`src/rtl/func_sweep_pkg.sv`:
```
// Shared types and width helpers for the function sweep controller.
package func_sweep_pkg;

    // Sweep controller states.
    typedef enum logic [1:0] {
        ST_IDLE  = 2'd0,
        ST_DRIVE = 2'd1,
        ST_DONE  = 2'd2
    } sweep_state_t;

    localparam int N_IN_DEFAULT = 4;
    localparam int HOLD_DEFAULT = 10;

    // err_cnt must hold 2^N_IN, which needs one bit more than the vector.
    localparam int ERR_CNT_W_DEFAULT = N_IN_DEFAULT + 1;

    function automatic int err_cnt_width(input int n_in);
        return n_in + 1;
    endfunction

    // Hold counter width; a single-cycle hold still gets one bit.
    function automatic int hold_cnt_width(input int hold);
        return (hold > 1) ? $clog2(hold) : 1;
    endfunction

endpackage

```
`src/rtl/func_sweep_ctrl_hold_timer.sv`:
```
// Hold-window timer: counts 0..HOLD-1 while enabled and flags the last cycle.
module hold_timer
    import func_sweep_pkg::*;
#(
    parameter int HOLD = HOLD_DEFAULT
) (
    input  logic clk,
    input  logic rst,
    input  logic clr,
    input  logic en,
    output logic last
);

    localparam int CW = hold_cnt_width(HOLD);
    localparam logic [CW-1:0] LAST_VAL = CW'(HOLD - 1);

    logic [CW-1:0] cnt_q;
    logic [CW-1:0] cnt_d;

    assign last = (cnt_q == LAST_VAL);

    // Next count: clear wins, otherwise step and wrap after the last cycle.
    always_comb begin
        cnt_d = cnt_q;
        if (clr) begin
            cnt_d = '0;
        end else if (en) begin
            cnt_d = last ? '0 : cnt_q + 1'b1;
        end
    end

    // Count register with synchronous reset.
    always_ff @(posedge clk) begin
        if (rst) begin
            cnt_q <= '0;
        end else begin
            cnt_q <= cnt_d;
        end
    end

endmodule

```
`src/rtl/func_sweep_ctrl.sv`:
```
// Exhaustive sweep of a 4-input function over three implementations,
// comparing their outputs at the end of each hold window.
//
// start handshake: start is a level request sampled on every rising edge;
// it is accepted only in IDLE or DONE (accept == start && !busy), and any
// start seen while busy is dropped with no effect. There is no ready output:
// busy low means the next start will be accepted.
module func_sweep_ctrl
    import func_sweep_pkg::*;
#(
    parameter int N_IN = N_IN_DEFAULT,
    parameter int HOLD = HOLD_DEFAULT
) (
    input  logic                             clk,
    input  logic                             rst,
    input  logic                             start,
    output logic [N_IN-1:0]                  abcd,
    input  logic                             y_df,
    input  logic                             y_1mux,
    input  logic                             y_2mux,
    output logic                             busy,
    output logic                             done,
    output logic                             pass,
    output logic [err_cnt_width(N_IN)-1:0]   err_cnt,
    output logic [1:0]                       err_mask,
    output logic                             first_err_valid,
    output logic [N_IN-1:0]                  first_err_vec,
    output sweep_state_t                     state_dbg
);

    localparam int ECW = err_cnt_width(N_IN);
    localparam logic [ECW-1:0] ERR_MAX = ECW'(1 << N_IN);

    sweep_state_t      state_q, state_d;
    logic [N_IN-1:0]   abcd_q, abcd_d;
    logic              busy_q, busy_d;
    logic              done_q, done_d;
    logic              pass_q, pass_d;
    logic [ECW-1:0]    err_cnt_q, err_cnt_d;
    logic [1:0]        err_mask_q, err_mask_d;
    logic              fev_q, fev_d;
    logic [N_IN-1:0]   fvec_q, fvec_d;

    logic              timer_clr;
    logic              timer_en;
    logic              timer_last;

    logic              diff_1mux;
    logic              diff_2mux;
    logic              mismatch;
    logic              last_vec;

    hold_timer #(
        .HOLD (HOLD)
    ) u_hold_timer (
        .clk  (clk),
        .rst  (rst),
        .clr  (timer_clr),
        .en   (timer_en),
        .last (timer_last)
    );

    // The implementations are combinational, so they are compared live.
    assign diff_1mux = (y_1mux != y_df);
    assign diff_2mux = (y_2mux != y_df);
    assign mismatch  = diff_1mux | diff_2mux;
    assign last_vec  = &abcd_q;

    // Next-state and bookkeeping: defaults hold every register.
    always_comb begin
        state_d    = state_q;
        abcd_d     = abcd_q;
        busy_d     = busy_q;
        done_d     = done_q;
        pass_d     = pass_q;
        err_cnt_d  = err_cnt_q;
        err_mask_d = err_mask_q;
        fev_d      = fev_q;
        fvec_d     = fvec_q;
        timer_clr  = 1'b0;
        timer_en   = 1'b0;

        unique case (state_q)
            ST_IDLE, ST_DONE: begin
                if (start) begin
                    state_d    = ST_DRIVE;
                    abcd_d     = '0;
                    busy_d     = 1'b1;
                    done_d     = 1'b0;
                    pass_d     = 1'b0;
                    err_cnt_d  = '0;
                    err_mask_d = '0;
                    fev_d      = 1'b0;
                    fvec_d     = '0;
                    timer_clr  = 1'b1;
                end
            end

            ST_DRIVE: begin
                timer_en = 1'b1;
                if (timer_last) begin
                    // Check cycle for the current vector.
                    if (mismatch) begin
                        if (err_cnt_q != ERR_MAX) begin
                            err_cnt_d = err_cnt_q + 1'b1;
                        end
                        err_mask_d = err_mask_q | {diff_2mux, diff_1mux};
                        if (!fev_q) begin
                            fev_d  = 1'b1;
                            fvec_d = abcd_q;
                        end
                    end
                    // Terminal detection is on all-ones, never on wrap.
                    if (last_vec) begin
                        state_d   = ST_DONE;
                        busy_d    = 1'b0;
                        done_d    = 1'b1;
                        pass_d    = (err_cnt_d == '0);
                        timer_clr = 1'b1;
                    end else begin
                        abcd_d    = abcd_q + 1'b1;
                        timer_clr = 1'b1;
                    end
                end
            end

            default: begin
                state_d = ST_IDLE;
            end
        endcase
    end

    // State and result registers; reset beats start from any state.
    always_ff @(posedge clk) begin
        if (rst) begin
            state_q    <= ST_IDLE;
            abcd_q     <= '0;
            busy_q     <= 1'b0;
            done_q     <= 1'b0;
            pass_q     <= 1'b0;
            err_cnt_q  <= '0;
            err_mask_q <= '0;
            fev_q      <= 1'b0;
            fvec_q     <= '0;
        end else begin
            state_q    <= state_d;
            abcd_q     <= abcd_d;
            busy_q     <= busy_d;
            done_q     <= done_d;
            pass_q     <= pass_d;
            err_cnt_q  <= err_cnt_d;
            err_mask_q <= err_mask_d;
            fev_q      <= fev_d;
            fvec_q     <= fvec_d;
        end
    end

    assign abcd            = abcd_q;
    assign busy            = busy_q;
    assign done            = done_q;
    assign pass            = pass_q;
    assign err_cnt         = err_cnt_q;
    assign err_mask        = err_mask_q;
    assign first_err_valid = fev_q;
    assign first_err_vec   = fvec_q;
    assign state_dbg       = state_q;

endmodule

```
`config.mk`:
```
export PLATFORM = ihp-sg13g2
export DESIGN_NAME = func_sweep_ctrl
export DESIGN_NICKNAME = d
export VERILOG_FILES = /design/src/rtl/func_sweep_pkg.sv /design/src/rtl/func_sweep_ctrl_hold_timer.sv /design/src/rtl/func_sweep_ctrl.sv
export SDC_FILE = /design/constraint.sdc
export NUM_CORES = 1
export LEC_CHECK = 0
export BUFFER_PORTS_ARGS = -buffer_cell sg13g2_buf_4
export CAP_MARGIN = 25
export CORE_ASPECT_RATIO = 0.7
export CORE_MARGIN = 24
export CORE_UTILIZATION = 45
export DETAILED_ROUTE_END_ITERATION = 6
export PLACE_DENSITY = 0.67
export SLEW_MARGIN = 10
export SYNTH_ARGS = -nofsm -noshare
export SYNTH_HDL_FRONTEND = slang
export SYNTH_SLANG_ARGS = --single-unit
```
`constraint.sdc`:
```
create_clock -name clk -period 2.3 [get_ports clk]
set_input_delay 0.46 -clock clk [delete_from_list [all_inputs] [get_ports clk]]
set_output_delay 0.46 -clock clk [all_outputs]
set_load 0.01 [all_outputs]
```
==> results.md, run 1 <==
- Drt via density: approximately 5.7
- First-pass GRT wire length: 7700 um
- Worst Max-Slew Pin Slew: about 320 ps
- Leading area contributor after synthesis: dfrbpq_1
- Length of the first detailed-routing pass in iterations: 4
- Setup_tns: 0 ps
- Clock transition time at the flip-flop clock pins of the worst setup and hold paths: 50 ps
- Worst clock skew: roughly 7.0 ps
- Layout overhead on the synthesized area: 25.8%
- Max Fanout on Critical Path: 8
- Number of cells produced by synthesis: 150
- Clock tree from TritonCTS: done
- Number of endpoints with negative hold slack in the final report: 0
- Post-layout minimum cycle time: 1300 ps
- Synth top cells by count: dfrbpq_1 (25), nand3_1 (15), nor2_1 (13)
- Type of the tightest min-delay check: flip-flop to flip-flop
- Cell with the most instances after synthesis: dfrbpq_1
- Nature of the critical path endpoint: flip-flop
- Pins over their fanout limit: 0
- DR vias: ~1.2k
- Crit path arrival time: about 1400 ps
- Fraction of final layout cells sized beyond drive strength 1: ~17%
- Pre-CTS setup slack: 811 ps
- Hpwl dp: 3970 um
- GRT Resource Usage Total: 4.55%
- DRT Wirelength: 4810 um
- Num rows: 15
- Largest net degree at the start of global routing: 9
- Fill cell instance count of the final layout: 275
- Core ar.: 5010 sq um
- Crit path required time: 2360 ps
- Buffer count from post-CTS setup fixing: 0
- Total number of tap cells: 0
- Die Footprint: 15000 sq um
- TritonCTS buffer count: 5
- Overall power after layout: just over 800 uW
- Final max-slew violation count: 0
- Clk sink count: 25
- Number of antenna diodes: 0
- Top cells by area in the synthesized netlist: dfrbpq_1 (50%), nand3_1 (5.5%), mux2_1 (4.4%), a21oi_1 (4.0%), nor2_1 (3.8%)
- Achievable frequency: approximately 770 MHz
- Starting density of the core: around 50%
- Width of the chip: 137 um
- CTS HTree Levels: 2
- Top-Level Pins: 27
- Crit start category: input port
- Relative slew slack: just under 90%
- Total gr overflow: 0
- Post-layout nets: 214
- Post-Synthesis Mean Instance Area: 16.5 sq um
- Setup-failing EPs final: 0
- Number of warnings reported in the yosys synthesis log: 1
- Cell area power density: 262 nW/um^2
- Routed length per placed instance: ~23 um
- RSZ-0062 raised after global routing: false
- Number of register bits inferred by synthesis: 25
- Top flip-flop cell by instance count after synthesis: dfrbpq_1
- # port buffers: 26
- DIE HEIGHT: 110 um
- Drt drc: 0
- Share of the synthesized area in the top cell type: 49.5%
- Utilization after layout: 62.1%
- Outcome: finished clean
- Leakage: 132 nW
- Max capacitance violation total: 0
- Largest voltage drop on the vdd net: 1.63 mV
- Number of antenna violations at the first check in global routing: 0
- Initial DRC count: 65
- Share of the clock period used by the worst path after layout: 56.5%
- Number of gates given a new drive strength after cts: 0
- Hold Buf Count CTS: 0
- Category of the critical setup timing path: input port to flip-flop
- Cell area after technology mapping: 2470 sq um
- Bufs on Longest Clock Path: 2
- Number of antenna-violating nets in the routed design: 0
- Placer's final routability congestion estimate: about 0.48
- Clock network latency to the later pin of the worst-skew pair: 190 ps
- Number of distinct library cells after synthesis: 28
- Sequential area share after synthesis: 49.5%
- Root buffer cell: buf_4
- Fin worst setup slack: ~1000 ps
- Number of global-route vias before repair: around 1.2k
[registers in the layout, indices dropped and copies added, names as in the netlist]
| signal | cells |
|---|---|
| state_dbg | 2 |
| done | 1 |
| first_err_valid | 1 |
| err_cnt | 5 |
| err_mask | 2 |
| busy | 1 |
| pass | 1 |
| u_hold_timer.cnt_q | 4 |
| abcd | 4 |
| first_err_vec | 4 |
[layer usage]
layer	GRT usage (%)	wire (um)	vias up
Metal5	0	0	-
Metal4	0	74	0
Metal3	8.29	2360	20
Metal2	10.0	2380	527
Metal1	-	-	648
[logic make-up (layout without fill, tap and decap cells)]
family,after synthesis,count (layout),synth area share [%]
AOI/OAI and AO/OA,26,26,10.0
other,1,25,0.294
muxes,6,6,4.40
xor gates and xnor gates,5,5,2.94
buffers and inverters,12,47,3.45
and+or+nand+nor,75,75,29.4
DFF,25,25,49.5
[report_power, final]
group / total [mW] / internal, mW / switching [mW]
sequential: 0.594 / 0.591 / 0.00304
clock: 0.177 / 0.0843 / 0.0923
combinational: 0.0433 / 0.0159 / 0.0273
total: 0.814 / 0.691 / 0.123
[stage by stage]
stage	cells	area (sq um)	hold slack (ps)
after detailed placement	201	3020	295
after global routing	209	3110	330
after CTS	209	3110	308
final	209	3110	307
after floorplan	174	2650	292
after global placement	201	3020	285
[worst max-delay path, cell delays in order]
cell,delay [ps]
buf_4,70
buf_1,150
inv_1,150
and4_1,270
nand4_1,150
o21ai_1,100
[cells in the final DEF (no fill, tap or decap)]
cell	count
a21oi_1	11
a22oi_1	7
and2_1	3
and3_1	7
and4_1	2
buf_1	6
buf_4	31
dfrbpq_1	25
inv_1	10
mux2_1	6
nand2_1	6
nand2b_1	2
nand3_1	15
nand3b_1	1
nand4_1	6
nor2_1	13
nor2b_1	6
nor2b_2	3
nor3_1	7
nor3_2	1
nor4_1	1
o21ai_1	8
or3_1	1
or4_1	1
tiehi	25
xnor2_1	2
xor2_1	3
[final cells by class]
type	instances	area (sq um)	area share [%]
inverter	7	38.1	1.23
clock buffer	5	72.6	2.33
clock inverter	3	16.3	0.525
timing repair buffer	32	421	13.5
sequential	25	1220	39.4
multi-input combinational	112	1160	37.2
tie	25	181	5.83
[path summary, 6_finish.rpt]
| path | startpoint | endpoint | slack (ps) | depth (start not counted) |
|---|---|---|---|---|
| hold reg to reg | done$_SDFFE_PP0P_ | done$_SDFFE_PP0P_ | 310 | 2 |
| setup reg to reg | state_dbg[0]$_SDFFE_PP0P_ | abcd[0]$_SDFFE_PP0P_ | 1090 | 5 |
| hold / removal | done$_SDFFE_PP0P_ | done$_SDFFE_PP0P_ | 310 | 2 |
| setup / recovery | rst | pass$_SDFFE_PP0P_ | 1000 | 6 |
No activity file was read; power rests on OpenSTA's default activity.
==> run 2: changes to the inputs <==
--- a/config.mk
+++ b/config.mk
@@ -11,7 +11,7 @@
 export CORE_MARGIN = 24
 export CORE_UTILIZATION = 45
 export DETAILED_ROUTE_END_ITERATION = 6
-export PLACE_DENSITY = 0.67
+export PLACE_DENSITY = 0.7
 export SLEW_MARGIN = 10
 export SYNTH_ARGS = -nofsm -noshare
 export SYNTH_HDL_FRONTEND = slang
==> constraint.sdc (replaced) <==
create_clock -name clk -period 1.1 [get_ports clk]
set_input_delay 0.22 -clock clk [delete_from_list [all_inputs] [get_ports clk]]
set_output_delay 0.22 -clock clk [all_outputs]
set_load 0.01 [all_outputs]
==> run 2 against run 1 <==
Net effect: setup slack worse by 930 ps; design area increased by 3.9%; clock skew shrank 2.6 ps; register-to-register slack lost 1000 ps; utilization is 2.4 points higher; die area is the same; clock power rose by 110%; global-route usage rose by 0.15 points; final cell count is 6.2% higher; critical endpoint is now first_err_vec[3]$_SDFFE_PP0P_; highest routed layer is now Metal5.
==> results.md, run 2 (synthesis results as in run 1) <==
- Clock network latency to the later pin of the worst-skew pair: 200 ps (about the same)
- Slowest cell delay on critical path: 200 ps (-70 ps)
- Fraction of final layout cells sized beyond drive strength 1: 18.5% (+1.7 points)
- Int Pwr: 1.45 mW (+110%)
- Hpwl dp: 3950 um (-0.46%)
- Drt drc: 0 (unchanged)
- Length of the first detailed-routing pass in iterations: 4 (unchanged)
- # port buffers: 26 (unchanged)
- First-pass GRT wire length: 7930 um (+3.1%)
- Max Fanout on Critical Path: 6 (-2)
- Post-placement cell count: 213 (+6.0%)
- Routed length per placed instance: 22.2 um (-3.8%)
- Leakage: 130 nW (-1.7%)
- Root buffer cell: buf_4
- Share of the clock period used by the worst path after layout: between 90% and 100%
- Number of antenna diodes: 0 (unchanged)
- Sequence of cells on the critical path: nor2b_2 > nand3_1 > nor3_2 > buf_8 > mux2_1
- Post-layout instance count excluding filler cells: 222 (+6.2%)
- Crit path required time: 1180 ps (-1180 ps)
- Worst-path cell with the longest stage delay: dfrbpq_1
- Width of the chip: 137 um (unchanged)
- Fin worst setup slack: 66.7 ps (-934 ps)
- Reg-to-reg slack, setup: 70 ps (-1020 ps)
- Clk sink count: 25 (unchanged)
- Worst Max-Slew Pin Slew: 250 ps (-70.7 ps)
- DR vias: 1260 (+5.4%)
- Total gr overflow: 0 (unchanged)
- Setup-failing EPs final: 0 (unchanged)
- Net switching component of the power: 271 uW (+120%)
- Cell area power density: 533 nW/um^2 (+100%)
- Post-layout nets: 227 (+6.1%)
- Clock tree from TritonCTS: done
- Clk network pwr share: 22.1% (+0.4 points)
- Number of endpoints with negative hold slack in the final report: 0 (unchanged)
- Post-layout minimum cycle time: between 1000 and 1500 ps
- Switching share of power: 15.7% (+0.67 points)
- Most used cells in the layout excluding fill and tap cells: buf_4 (31), tiehi (25), dfrbpq_1 (24)
- Crit. path cell count: 5 (-1)
- Number of antenna-violating nets in the routed design: 0 (unchanged)
- CTS HTree Levels: 2 (unchanged)
- Relative slew slack: 90.0% (+2.8 points)
- Bufs on Longest Clock Path: 2 (unchanged)
- Top-Level Pins: 27 (unchanged)
- Pre-CTS setup slack: 58.2 ps (-753 ps)
- Crit start category: flip-flop
- Delay-heaviest family, CP: simple AND/OR/NAND/NOR gates
- Hold Buf Count CTS: 0 (unchanged)
- Outcome: finished clean
- Critical path destination: first_err_vec[3]$_SDFFE_PP0P_
- Achievable frequency: 968 MHz
- Worst setup path startpoint: u_hold_timer.cnt_q[3]$_SDFFE_PP0P_
- Clock transition time at the flip-flop clock pins of the worst setup and hold paths: 50 ps (about the same)
- Total number of tap cells: 0 (unchanged)
- Placer's final routability congestion estimate: 0.487 (+0.66%)
- Layout overhead on the synthesized area: 30.7%
- Initial DRC count: 46 (-29%)
- Endpoint of the most critical register-to-register path: first_err_vec[3]$_SDFFE_PP0P_
- Largest net degree at the start of global routing: 9 (unchanged)
- DRT Wirelength: 4920 um (+2.2%)
- Share of total power in combinational logic: 6.1% (+0.8 points)
- Drt via density: 5.68 (-0.74%)
- Largest voltage drop on the vdd net: 6.77 mV (+320%)
- Core ar.: 5010 sq um (unchanged)
- Reg2Reg Depth: 5 (unchanged)
- Worst r2r src: u_hold_timer.cnt_q[3]$_SDFFE_PP0P_
- Die Footprint: 15000 sq um (unchanged)
- Max reg flops: 5 (unchanged)
- Crit path arrival time: 1110 ps (-250 ps)
- Type of the tightest min-delay check: input port to flip-flop
- Nature of the critical path endpoint: flip-flop
- TritonCTS buffer count: 5 (unchanged)
- Number of global-route vias before repair: 1331 (+9.9%)
- Category of the critical setup timing path: flip-flop to flip-flop
- Number of antenna violations at the first check in global routing: 0 (unchanged)
- Final max-slew violation count: 0 (unchanged)
- Portion of total power attributed to sequential cells: 71.9% (-1.1 points)
- Starting density of the core: 49.4% (unchanged)
- Worst clock skew: 4.38 ps (-2.59 ps)
- Max capacitance violation total: 0 (unchanged)
- Pins over their fanout limit: 0 (unchanged)
- Most common library cell in the layout ignoring fill and taps: buf_4
- Num rows: 15 (unchanged)
- CP bufs+invs: 1 (-2)
- DIE HEIGHT: 110 um (unchanged)
- GRT Resource Usage Total: 4.71% (+0.15 points)
[run 2: worst min-delay path by stage]
stage | end | depth (start not counted) | from | slack [ps]
floorplan | pass$_SDFFE_PP0P_ | 2 | pass$_SDFFE_PP0P_ | 290
global route | state_dbg[1]$_SDFFE_PP0P_ | 4 | start | 230
detailed placement | pass$_SDFFE_PP0P_ | 2 | pass$_SDFFE_PP0P_ | 290
global placement | pass$_SDFFE_PP0P_ | 2 | pass$_SDFFE_PP0P_ | 290
finish | state_dbg[1]$_SDFFE_PP0P_ | 4 | start | 230
CTS | state_dbg[1]$_SDFFE_PP0P_ | 4 | start | 230
[run 2: what timing repair did]
action / in CTS / in global routing
setup endpoints to repair: 0 / 8
setup buffers: 0 / 1
resized for setup: 0 / 5
[run 2: layer usage]
metal   up-vias  routed length, um  global-route usage [%]  part of all wire, %
Metal1      673                  -                       -                    -
Metal5        -                 17                       0                 0.35
Metal3       21               2330                    8.32                   47
Metal2      564               2520                    10.7                   51
Metal4        2                 50                       0                  1.0
[run 2: power groups by stage]
| stage | combinational [mW] | clock (mW) | sequential [mW] |
|---|---|---|---|
| final | 0.105 | 0.380 | 1.24 |
| after global routing | 0.118 | 0.430 | 1.24 |
| after CTS | 0.101 | 0.389 | 1.24 |
| after detailed placement | 0.101 | 0 | 1.26 |
| after global placement | 0.0996 | 0 | 1.25 |
| after floorplan | 0.0529 | 0 | 1.26 |
[run 2: cell type report]
| cell class | count | area (sq um) |
|---|---|---|
| clock buffers | 5 | 72.6 |
| clock inverters | 3 | 16.3 |
| fillers | 258 | 1780 |
| inverters | 7 | 38.1 |
| multi-input cells | 112 | 1160 |
| flip-flops and latches | 25 | 1230 |
| tie cells | 25 | 181 |
| repair buffers | 45 | 533 |
[run 2: metrics by stage]
stage	instance area, sq um	utilization [%]	hold WS (ps)	setup TNS (ps)	power (mW)
after CTS	3200	63.8	230	0	1.73
after global placement	3110	62.1	289	0	1.35
after global routing	3230	64.5	230	-9.25	1.78
after floorplan	2650	-	292	0	1.31
after detailed placement	3110	62.1	290	0	1.36
final	3230	64.5	234	0	1.72
[run 2: worst reg2reg max path: stages, from the launching register on]
cell and delay [ps]:
dfrbpq_1 200, nor2b_2 160, nand3_1 150, nor3_2 140
buf_8 110, mux2_1 150
==> run 3: changes to the inputs <==
--- a/config.mk
+++ b/config.mk
@@ -10,8 +10,10 @@
 export CORE_ASPECT_RATIO = 0.7
 export CORE_MARGIN = 24
 export CORE_UTILIZATION = 45
+export CTS_CLUSTER_SIZE = 7
 export DETAILED_ROUTE_END_ITERATION = 6
 export PLACE_DENSITY = 0.7
+export RECOVER_POWER = 50
 export SLEW_MARGIN = 10
 export SYNTH_ARGS = -nofsm -noshare
 export SYNTH_HDL_FRONTEND = slang
==> run 3 against run 2 <==
Net effect: count of clock-buffer cells in the layout did not move; highest routed layer unchanged; hold slack barely moved; largest cell class unchanged; non-clock buffer count did not move; critical path type unchanged; combinational power barely moved; flip-flop and latch count did not move; clock skew barely moved.
==> results.md, run 3 (synthesis results as in run 1) <==
- Number of antenna violations at the first check in global routing: 0 (unchanged)
- Total number of tap cells: 0 (unchanged)
- Outcome: finished clean
- Post-layout minimum cycle time: 1030 ps (-1.25 ps)
- Category of the critical setup timing path: flip-flop to flip-flop
- Placer's final routability congestion estimate: 0.487 (unchanged)
- Core ar.: 5010 sq um (unchanged)
- Fraction of final layout cells sized beyond drive strength 1: 10.8% (-7.7 points)
- Most used cells in the layout excluding fill and tap cells: buf_1 (26), tiehi (25), dfrbpq_1 (24)
- Relative slew slack: 89.9% (-0.11 points)
- Setup-failing EPs final: 0 (unchanged)
- Most common library cell in the layout ignoring fill and taps: buf_1
- Switching share of power: 15.8% (+0.019 points)
- TritonCTS buffer count: 5 (unchanged)
- DIE HEIGHT: 110 um (unchanged)
- Crit path required time: 1180 ps (about the same)
- Worst clock skew: 4.63 ps (+0.252 ps)
- Crit start category: flip-flop
- Bufs on Longest Clock Path: 2 (unchanged)
- Worst Max-Slew Pin Slew: 253 ps (+2.69 ps)
- Reg2Reg Depth: 5 (unchanged)
- Leakage: 130 nW (about the same)
- Type of the tightest min-delay check: input port to flip-flop
- Crit path arrival time: 1110 ps (about the same)
- Top-Level Pins: 27 (unchanged)
- Hpwl dp: 3950 um (unchanged)
- Cell area after placement: 3110 sq um (unchanged)
- CTS HTree Levels: 2 (unchanged)
- Layout overhead on the synthesized area: 28.0%
- Pins over their fanout limit: 0 (unchanged)
- Number of antenna diodes: 0 (unchanged)
- Width of the chip: 137 um (unchanged)
- Detailed-routed wire length on Metal4: 48 um (-4.0%)
- Register area: 1230 sq um (unchanged)
- First-pass GRT wire length: 7930 um (unchanged)
- Portion of total power attributed to sequential cells: 72.0% (about the same)
- Post-layout nets: 227 (unchanged)
- Cell area power density: 543 nW/um^2 (+1.9%)
- Number of antenna-violating nets in the routed design: 0 (unchanged)
- Drt drc: 0 (unchanged)
- Largest net degree at the start of global routing: 9 (unchanged)
- Design Area, Final: 3170 sq um (-2.0%)
- Hold path depth: 4 (unchanged)
- Root buffer cell: buf_4
- Achievable frequency: 969 MHz (+0.12%)
- Initial DRC count: 83 (+80%)
- Number of endpoints with negative hold slack in the final report: 0 (unchanged)
- Clk network pwr share: 22.1% (about the same)
- Int Pwr: 1.45 mW (-0.16%)
- Max capacitance violation total: 0 (unchanged)
- GRT Resource Usage Total: 4.71% (unchanged)
- Nature of the critical path endpoint: flip-flop
- Routed length per placed instance: 22.2 um (+0.24%)
- Sum of Metal3 wire segment lengths after detailed routing: 2360 um (+1.3%)
- Max reg flops: 5 (unchanged)
- Share of total power in combinational logic: 5.9% (-0.2 points)
- Num rows: 15 (unchanged)
- Starting density of the core: 49.4% (unchanged)
- Clock tree from TritonCTS: done
- DRT Wirelength: 4930 um (+0.24%)
- Max Fanout on Critical Path: 6 (unchanged)
- Fill cell instance count of the final layout: 264 (+2.3%)
- Net switching component of the power: 271 uW (about the same)
- Area of the multi-input gates: 1160 sq um (unchanged)
- Drt via density: 5.72 (+0.79%)
- Largest voltage drop on the vdd net: 6.57 mV (-2.9%)
- Final max-slew violation count: 0 (unchanged)
- DR vias: 1270 (+0.79%)
- Share of the clock period used by the worst path after layout: 93.8% (-0.11 points)
- Hold Buf Count CTS: 0 (unchanged)
- Length of the first detailed-routing pass in iterations: 4 (unchanged)
- Total gr overflow: 0 (unchanged)
- Clk sink count: 25 (unchanged)
- Total routed wire length on the Metal2 layer: 2500 um (-0.67%)
- Die Footprint: 15000 sq um (unchanged)
- Clock transition time at the flip-flop clock pins of the worst setup and hold paths: 50 ps (about the same)
- Post-layout instance count excluding filler cells: 222 (unchanged)
- Hold slack: 234 ps (+0.329 ps)
- Number of global-route vias before repair: 1331 (unchanged)
- Post-placement cell count: 213 (unchanged)
- # port buffers: 26 (unchanged)
- Clock network latency to the later pin of the worst-skew pair: 200 ps (about the same)
==> run 3: cell count changes in the layout (fill, tap and decap cells not counted) <==
cell | before | now
buf_4 | 31 | 14
dlygate4sd2_1 | 0 | 8
buf_1 | 17 | 26
==> run 3: repair_timing <==
| action | CTS | global route |
|---|---|---|
| endpoints found under the hold margin | 0 | 0 |
| endpoints found under the setup margin | 0 | 8 |
| gates resized for setup | 0 | 5 |
| setup buffers | 0 | 1 |
==> run 3: layout make-up <==
class	instances	area share, %
Clock buffer	5	2.29
Inverter	7	1.20
Tie cell	25	5.73
Timing Repair Buffer	45	14.8
Clock inverter	3	0.516
Multi-Input combinational cell	112	36.7
Sequential cell	25	38.7
==> run 3: routing by layer <==
metal | GRT usage, % | part of all wire [%]
Metal5 | 0 | 0.34
Metal4 | 0 | 0.97
Metal3 | 8.32 | 48
Metal2 | 10.7 | 51
==> run 3: stage by stage <==
step                      setup TNS (ps)  worst slack [ps]  utilization [%]  power (mW)
final                                  0              68.0             63.2        1.72
after CTS                              0              44.9             63.8        1.73
after global placement                 0              77.6             62.1        1.35
after floorplan                        0              9.43                -        1.31
after detailed placement               0              58.2             62.1        1.36
after global routing               -9.14             -4.75             63.2        1.78
==> run 3: critical path: stages (launching register included) <==
cell and delay [ps]:
dfrbpq_1 200, nor2b_2 160, nand3_1 150, nor3_2 140, buf_8 110, mux2_1 150
==> run 3: power by group through the flow <==
stage,clock network (mW),logic (mW),registers [mW]
after floorplan,0,0.0529,1.26
after global placement,0,0.0996,1.25
after detailed placement,0,0.101,1.26
after CTS,0.389,0.101,1.24
after global routing,0.430,0.116,1.24
final,0.381,0.102,1.24
==> run 3: path summary, 6_finish.rpt <==
kind                                 startpoint                             to  slack, ps
max          u_hold_timer.cnt_q[3]$_SDFFE_PP0P_  first_err_vec[3]$_SDFFE_PP0P_         70
min                                       start      state_dbg[1]$_SDFFE_PP0P_        230
max reg2reg  u_hold_timer.cnt_q[3]$_SDFFE_PP0P_  first_err_vec[3]$_SDFFE_PP0P_         70
min reg2reg                   pass$_SDFFE_PP0P_              pass$_SDFFE_PP0P_        300
